### config.mk
export PLATFORM = ihp-sg13g2
export DESIGN_NAME = rca_accumulator_16
export DESIGN_NICKNAME = d
export VERILOG_FILES = /design/src/rtl/rca_accumulator_16_pkg.sv /design/src/rtl/rca_accumulator_16_rca.sv /design/src/rtl/rca_accumulator_16.sv
export SDC_FILE = /design/constraint.sdc
export NUM_CORES = 1
export LEC_CHECK = 0
export ABC_CLOCK_PERIOD_IN_PS = 3200
export BUFFER_PORTS_ARGS = -buffer_cell sg13g2_buf_1
export CAP_MARGIN = 5
export CORE_MARGIN = 18
export CORE_UTILIZATION = 45
export CTS_CLUSTER_SIZE = 8
export DETAILED_ROUTE_END_ITERATION = 12
export PLACE_DENSITY = 0.67
export SYNTH_ARGS = -nofsm -noshare
export SYNTH_HDL_FRONTEND = slang
export SYNTH_HIERARCHICAL = 1
export SYNTH_SLANG_ARGS = --single-unit
### constraint.sdc
create_clock -name clk -period 3.2 [get_ports clk]
set_input_delay 0.64 -clock clk [delete_from_list [all_inputs] [get_ports clk]]
set_output_delay 0.64 -clock clk [all_outputs]
set_load 0.01 [all_outputs]
### src/rtl/rca_accumulator_16_pkg.sv
// Shared definitions for the streaming ripple-carry accumulator.
package rca_accumulator_16_pkg;

  localparam int DATA_W = 16;

  typedef enum logic {
    ST_ACC  = 1'b0,
    ST_DONE = 1'b1
  } state_e;

endpackage

### src/rtl/rca_accumulator_16_rca.sv
// RCA_16bit: 16-bit ripple-carry adder built from a chain of full adders.
import rca_accumulator_16_pkg::*;

module RCA_16bit (
  input  logic [DATA_W-1:0] a,
  input  logic [DATA_W-1:0] b,
  input  logic              c0,
  output logic [DATA_W-1:0] s,
  output logic              c
);

  logic [DATA_W:0] carry_chain;

  assign carry_chain[0] = c0;

  for (genvar i = 0; i < DATA_W; i++) begin : g_fa
    assign s[i]               = a[i] ^ b[i] ^ carry_chain[i];
    assign carry_chain[i + 1] = (a[i] & b[i]) | (carry_chain[i] & (a[i] ^ b[i]));
  end

  assign c = carry_chain[DATA_W];

endmodule

### src/rtl/rca_accumulator_16.sv
// Streaming accumulator: sums a handshaked burst through RCA_16bit and presents the result once.
import rca_accumulator_16_pkg::*;

module rca_accumulator_16 #(
  parameter int CNT_W = 8
) (
  input  logic              clk,
  input  logic              rst,
  input  logic              in_valid,
  output logic              in_ready,
  input  logic [DATA_W-1:0] in_data,
  input  logic              in_last,
  input  logic              clear,
  output logic              out_valid,
  input  logic              out_ready,
  output logic [DATA_W-1:0] out_sum,
  output logic              out_carry,
  output logic [CNT_W-1:0]  out_count
);

  state_e             state;
  state_e             state_next;
  logic [DATA_W-1:0]  acc;
  logic               carry;
  logic [CNT_W-1:0]   count;
  logic [DATA_W-1:0]  adder_b;
  logic [DATA_W-1:0]  adder_s;
  logic               adder_c;
  logic               accept;

  assign adder_b = clear ? '0 : in_data;

  RCA_16bit u_rca (
    .a  (acc),
    .b  (adder_b),
    .c0 (1'b0),
    .s  (adder_s),
    .c  (adder_c)
  );

  assign in_ready  = (state == ST_ACC);
  assign out_valid = (state == ST_DONE);
  assign accept    = in_valid & in_ready;

  assign out_sum   = acc;
  assign out_carry = carry;
  assign out_count = count;

  always_comb begin
    state_next = state;
    case (state)
      ST_ACC:  if (accept && in_last) state_next = ST_DONE;
      ST_DONE: if (out_ready)         state_next = ST_ACC;
      default: state_next = ST_ACC;
    endcase
  end

  // A clear arriving with a beat restarts the burst with that beat as its first operand.
  always_ff @(posedge clk) begin
    if (rst) begin
      state <= ST_ACC;
      acc   <= '0;
      carry <= 1'b0;
      count <= '0;
    end else begin
      state <= state_next;
      case (state)
        ST_ACC: begin
          if (accept) begin
            if (clear) begin
              acc   <= in_data;
              carry <= 1'b0;
              count <= CNT_W'(1);
            end else begin
              acc   <= adder_s;
              carry <= carry | adder_c;
              count <= (count == '1) ? count : count + 1'b1;
            end
          end else if (clear) begin
            acc   <= '0;
            carry <= 1'b0;
            count <= '0;
          end
        end
        ST_DONE: begin
          if (out_ready) begin
            acc   <= '0;
            carry <= 1'b0;
            count <= '0;
          end
        end
        default: ;
      endcase
    end
  end

endmodule

==> flow_summary.yaml, run 1 <==
outcome:
  status: "completed"
synthesis:
  yosys.cell_types.count: 35
  yosysSeqAreaShare_pct: 30.5
  ys.warnings.count: 4
  synthCells: 307
  synth_area_um2: 4180
  synth_seq_cells: 26
  synth_area_per_cell_um2: 13.6
  ys.flop_type: "dfrbpq_1"
clock_network:
  clock_tree.root_cell: "buf_4"
  cts_setup_buffers: 0
  cts_max_path_buffers: 2
  cts_resized: 0
  cts_max_level: 2
  numCtsBuffers: 5
  cts_tree: "done"
  insertion_delay_ns: 0.20
  hold_buffers: 0
  cts.clk_slew.worst_paths_ns: 0.05
  numClockSinks: 26
setup_path:
  r2r-end: "out_sum[14]"
  cp-start-kind: "primary input"
  r2r_cells: 12
  path_cells: "buf_1 -> buf_1 -> nor2b_1 -> a22oi_1 -> nand3_1 -> o21ai_1 -> or2_2 -> a22oi_1 -> o21ai_1 -> a221oi_1 -> nor4_1 -> xnor2_1 -> mux2_1 -> a22oi_1 -> nor2_1"
  cp_data_arrival_time_ns: 2.78
  crit_path_max_incr_delay_ns: 0.29
  cp-endpoint: "out_sum[14]"
  cp_max_fo: 8
  crit_path_frequent_cell: "a22oi_1"
  crit_start: "clear"
  worst-r2r-setup-slack_ns: 1.16
  crit_type: "in -> reg"
  crit_required_ns: 3.27
  critPathSlowestCell: "nor4_1"
  r2r-start: "out_sum[2]"
  cp-end-kind: "flop"
pwr:
  powerDensity_nw_per_um2: 155
  leakage_nw: 275
  peakVddDrop_mv: 1.06
place:
  place_area_um2: 4750
  gp_congestion: 0.491
  place_inst: 388
  hpwl_um: 6540
  portBuffers: 48
sta:
  setup_viol_count_final: 0
  fmax_ghz: 0.370
  tightest_slew_ns: 0.371
  finClkSkew_ns: 0.00584
  tns_ns: 0
  hold_viol_final: 0
  period_needed_ns: 2.70
  slew_viol_final: 0
  rsz0062_at_grt: "false"
  fin_crit_sh_pct: 84.5
  max-slew-margin-rel_pct: 85.2
  drv_fanout: 0
  whs_ns: 0.294
route:
  num_vias: 2280
  postRouteAntennaNets: 0
  drt-initial-drc-count: 166
  wl_per_cell_um: 20.8
  routed_wl_um: 8220
  via_per_inst: 5.77
  first_pass_iters: 4
  drcViolationCount: 0
floorplanning:
  fp.dieW_um: 132
  dieArea_um2: 17500
  nWellTaps: 0
  fp-row-count: 25
  io_pins: 49
  die_h_um: 132
  coreArea_um2: 9070
  start_util_pct: 46.1
cells_and_area:
  drive_gt1_share_pct: 3.04
  stdcell_count: 395
  fill_cells: 561
  nets: 417
  synthToLayoutAreaGrowth_pct: 15.6
  final_area_um2: 4830
  layout_common_cells: "buf_1, nor2_1, dfrbpq_1, tiehi, xnor2_1"
  final_common_cell: "buf_1"
  n_antenna_cell: 0
global_route:
  grt_use_metal4_pct: 0.217
  use_metal2_pct: 16.8
  globalRoutemetal3Util_pct: 9.84
  track_usage_pct: 6.49
  busiest_layer: "Metal2"
  grt_start_max_net_pins: 9
  grt_pass1_vias: 2313
  antenna_found_initial: 0
  grt_overflow: 0
  grt_pass1_wl_um: 13200
job:
  drv_cap: 0
min_path:
  holdCritPathClass: "reg -> reg"
-- area by class of cell --
class / instances / area (um2) / area share [%]
multi-input combinational: 246 / 2650 / 54.9
sequential: 26 / 1270 / 26.4
timing repair buffer: 72 / 530 / 11.0
tie: 29 / 210 / 4.35
inverter: 15 / 81.6 / 1.69
clock buffer: 5 / 72.6 / 1.50
clock inverter: 2 / 10.9 / 0.225
-- critical path, delay by kind of cell --
kind | cells | cell delay [ns]
buffers and inverters | 2 | 0.34
AO/OA/AOI/OAI | 6 | 0.78
XOR/XNOR | 1 | 0.16
AND/OR/NAND/NOR | 5 | 0.73
multiplexers | 1 | 0.12
-- power breakdown --
part           switching, W  internal, W  total, W
logic             0.0000805    0.0000669  0.000147
clock network     0.0000768    0.0000599  0.000137
registers         0.0000127     0.000454  0.000467
-- state kept, by name, indices dropped and copies added (netlist names) --
register and count:
out_sum 16, out_valid 1, out_count 8, out_carry 1
-- worst min-delay path by stage --
| stage | startpoint | to | slack, ns | cells after the start |
|---|---|---|---|---|
| after floorplan | out_carry | out_carry | 0.29 | 2 |
| after global placement | out_carry | out_carry | 0.28 | 2 |
| after detailed placement | out_carry | out_carry | 0.28 | 2 |
| after CTS | out_carry | out_carry | 0.29 | 2 |
| after global routing | out_carry | out_carry | 0.33 | 2 |
| final | out_carry | out_carry | 0.29 | 2 |
-- cells in the mapped netlist (2+ instances only) --
library cell  count  area share (%)
nor4_2            2             1.0
xnor2_1          24             8.3
o21ai_1          20             4.3
nor2_1           32             5.6
nor4_1            7             1.8
a21oi_1          14             3.0
or2_1             8             1.7
nand2_1          15             2.6
inv_1            15             2.0
nand2b_1          7             1.5
a22oi_1          21             5.5
xor2_1            7             2.4
a21o_1            4             1.2
a221oi_1         11             3.8
nand4_1           3            0.78
nor2b_1          20             4.3
or4_1             2            0.69
nand3_1          16             3.5
buf_1            15             2.6
and3_1            2            0.61
dfrbpq_1         26              30
nor3_1            4            0.87
and2_1            5             1.1
mux2_1           16             6.9
-- per-layer routing --
metal   wire, um  share of wire [%]
Metal2      4620                 56
Metal3      3430                 42
Metal4       169                2.1
Metal5         0                  0
-- cells by family (layout without fill, tap and decap cells) --
group / count (synthesis) / count (layout) / synth area share [%]
other: 2 / 29 / 0.347
and+or+nand+nor: 129 / 129 / 27.9
buffers and inverters: 33 / 94 / 5.69
DFF: 26 / 26 / 30.5
xor gates and xnor gates: 31 / 31 / 10.8
muxes: 16 / 16 / 6.95
AOI/OAI and AO/OA: 70 / 70 / 17.9
-- through the flow --
| step | power, W | util (%) | setup slack, ns |
|---|---|---|---|
| after floorplan | 0.000582 | - | 0.573 |
| after CTS | 0.000757 | 53.3 | 0.505 |
| after global routing | 0.000789 | 53.3 | 0.280 |
| final | 0.000751 | 53.3 | 0.497 |
| after global placement | 0.000617 | 52.4 | 0.375 |
| after detailed placement | 0.000620 | 52.4 | 0.293 |
Note: power is estimated with default switching activity, not from simulation.
==> inputs of run 2 (changes only) <==
Settings changed: ABC_AREA set to 1, ABC_CLOCK_PERIOD_IN_PS 3200 to 2500, PLACE_DENSITY 0.67 to 0.68.
Clock period 3.2 ns to 2.5 ns, I/O delays scaled along.
==> run 2 against run 1 <==
Compared with the run above: cell area decreased by 6.5%; sequential power increased by 28%; power increased by 25%; critical endpoint is now out_sum[15]; largest cell class unchanged; largest power group unchanged; highest routed layer unchanged.
==> flow_summary.yaml, run 2 <==
clock_network:
  insertion_delay_ns: 0.20
  cts_max_level: 2
  numCtsBuffers: 5
  clock_tree.root_cell: "buf_4"
  cts_max_path_buffers: 2
  cts_tree: "done"
  hold_buffers: 0
  numClockSinks: 26
  cts.clk_slew.worst_paths_ns: 0.05
sta:
  drv_fanout: 0
  setup_viol_count_final: 0
  slew_viol_final: 0
  hold_viol_final: 0
  tightest_slew_ns: 0.252
  finClkSkew_ns: 0.00758
  fmax_ghz: 0.423
  period_needed_ns: 2.36
  fin_crit_sh_pct: 94.5
  max-slew-margin-rel_pct: 89.9
pwr:
  switchingPower_w: 0.000202
  swShare_pct: 21.5
  powerDensity_nw_per_um2: 208
  seqPwrFrac_pct: 63.5
  leakage_nw: 219
  peakVddDrop_mv: 1.26
  power.internal_w: 0.000738
  combPwrFrac_pct: 18.3
  p_clk_share_pct: 18.2
synthesis:
  synth.most_common_cell: "nand2_1"
  synthSimpleGateAreaFrac_pct: 31.8
  synth_area_um2: 3630
  synth_area_leaders: "dfrbpq_1, nand2_1, xor2_1"
  ys.flop_type: "dfrbpq_1"
  synthXorXnorAreaFrac_pct: 12.0
  ys_top_cells_by_count: "nand2_1, a21oi_1, nand2_2"
  synth_seq_cells: 26
  yosysTopAreaCell: "dfrbpq_1"
  yosys.cell_types.count: 27
  ys.warnings.count: 4
  synth_compound_area_share_pct: 9.91
  synth_area_per_cell_um2: 13.7
  synth_mux_area_share_pct: 5.51
  yosysSeqAreaShare_pct: 35.1
  synth_top_area_share_pct: 35.1
  synthCells: 265
  synth_comb_area_leader: "simple AND/OR/NAND/NOR gates"
floorplanning:
  dieArea_um2: 15800
  start_util_pct: 46.7
  nWellTaps: 0
  fp-row-count: 23
  die_h_um: 126
  coreArea_um2: 7760
  io_pins: 49
  fp.dieW_um: 126
setup_path:
  cp_data_arrival_time_ns: 2.44
  r2r_cells: 35
  cp-end-kind: "flop"
  cp-start-kind: "primary input"
  crit_required_ns: 2.58
  crit_path_max_incr_delay_ns: 0.10
  crit_path_frequent_cell: "nand2_2"
  cp_max_fo: 8
  critPathSlowestCell: "mux2_1"
  crit_type: "in -> reg"
global_route:
  grt_overflow: 0
  track_usage_pct: 6.36
  antenna_found_initial: 0
  grt_pass1_vias: 1917
  grt_pass1_wl_um: 11400
  grt_start_max_net_pins: 9
cells_and_area:
  multi_input_area_um2: 2190
  drive_gt1_share_pct: 16.5
  fill_cells: 460
  utilization_pct: 58.2
  final_area_um2: 4520
  final-seq-area_um2: 1270
  synthToLayoutAreaGrowth_pct: 24.6
  n_antenna_cell: 0
  layout_common_cells: "buf_1, nand2_1, nand2_2, a21oi_1, xor2_1"
  final_common_cell: "buf_1"
  largest_register_ff_count: 16
  nets: 398
outcome:
  status: "completed"
route:
  num_vias: 1867
  drcViolationCount: 0
  drt-initial-drc-count: 61
  routed_wl_um: 7060
  postRouteAntennaNets: 0
  wl_per_cell_um: 18.8
  via_per_inst: 4.97
  first_pass_iters: 4
place:
  place_area_um2: 4330
  gp_congestion: 0.528
  hpwl_um: 5650
  portBuffers: 48
job:
  drv_cap: 0
min_path:
  hold_depth: 2
  holdCritPathClass: "reg -> reg"
## run 2: stage by stage
| step | hold WS [ns] | setup TNS, ns | instances | setup WS [ns] | total power, W |
|---|---|---|---|---|---|
| 2_1_floorplan | 0.290 | -0.0333 | 290 | -0.0333 | 0.000729 |
| 3_3_place_gp | 0.273 | -0.0793 | 361 | -0.0486 | 0.000767 |
| 3_5_place_dp | 0.293 | -0.303 | 361 | -0.145 | 0.000771 |
| 4_1_cts | 0.309 | 0 | 368 | 0.0643 | 0.000940 |
| 5_1_grt | 0.342 | -0.0130 | 376 | -0.00823 | 0.000985 |
| 6_report | 0.315 | 0 | 376 | 0.137 | 0.000940 |
## run 2: worst paths after layout
kind | from | endpoint | slack [ns]
worst max-delay path | clear | out_sum[15] | 0.14
worst min-delay path | out_carry | out_carry | 0.32
worst max register to register | out_sum[0] | out_sum[15] | 0.40
worst min register to register | out_carry | out_carry | 0.32
## run 2: power groups by stage
stage                     sequential, W  combinational [W]  clock [W]
after CTS                      0.000596           0.000167   0.000177
after floorplan                0.000606           0.000123          0
after detailed placement       0.000605           0.000166          0
after global placement         0.000604           0.000163          0
after global routing           0.000598           0.000192   0.000195
final                          0.000597           0.000172   0.000171
## run 2: final cells by class
class | count | share of cell area (%)
inverters | 17 | 2.33
clock inverters | 2 | 0.241
multi-input cells | 211 | 48.4
flip-flops and latches | 26 | 28.2
clock buffers | 5 | 1.61
tie cells | 27 | 4.34
repair buffers | 88 | 14.9
## run 2: cell families (layout without fill, tap and decap cells)
kind of cell | Yosys count | in the layout
buffers and inverters | 26 | 112
XOR/XNOR | 30 | 30
AO/OA/AOI/OAI | 39 | 39
multiplexers | 11 | 11
AND/OR/NAND/NOR | 131 | 131
flip-flops | 26 | 26
other | 2 | 27
## run 2: what timing repair did
item | CTS | global route
endpoints found under the setup margin | 0 | 3
setup buffers | 0 | 8
resized for setup | 0 | 9
## run 2: layer usage
layer	vias up	global-route usage (%)	wire length, um	share of wire [%]
Metal2	782	15.6	3800	54
Metal1	1056	-	-	-
Metal3	29	10.4	3120	44
Metal4	0	0.0608	134	1.9
Metal5	-	0	0	0
## run 2: critical path: cells and delay by family
kind                   cells  cell delay (ns)
multiplexers               1             0.10
buffers and inverters      2             0.14
AO/OA/AOI/OAI              2             0.13
AND/OR/NAND/NOR           33             1.55
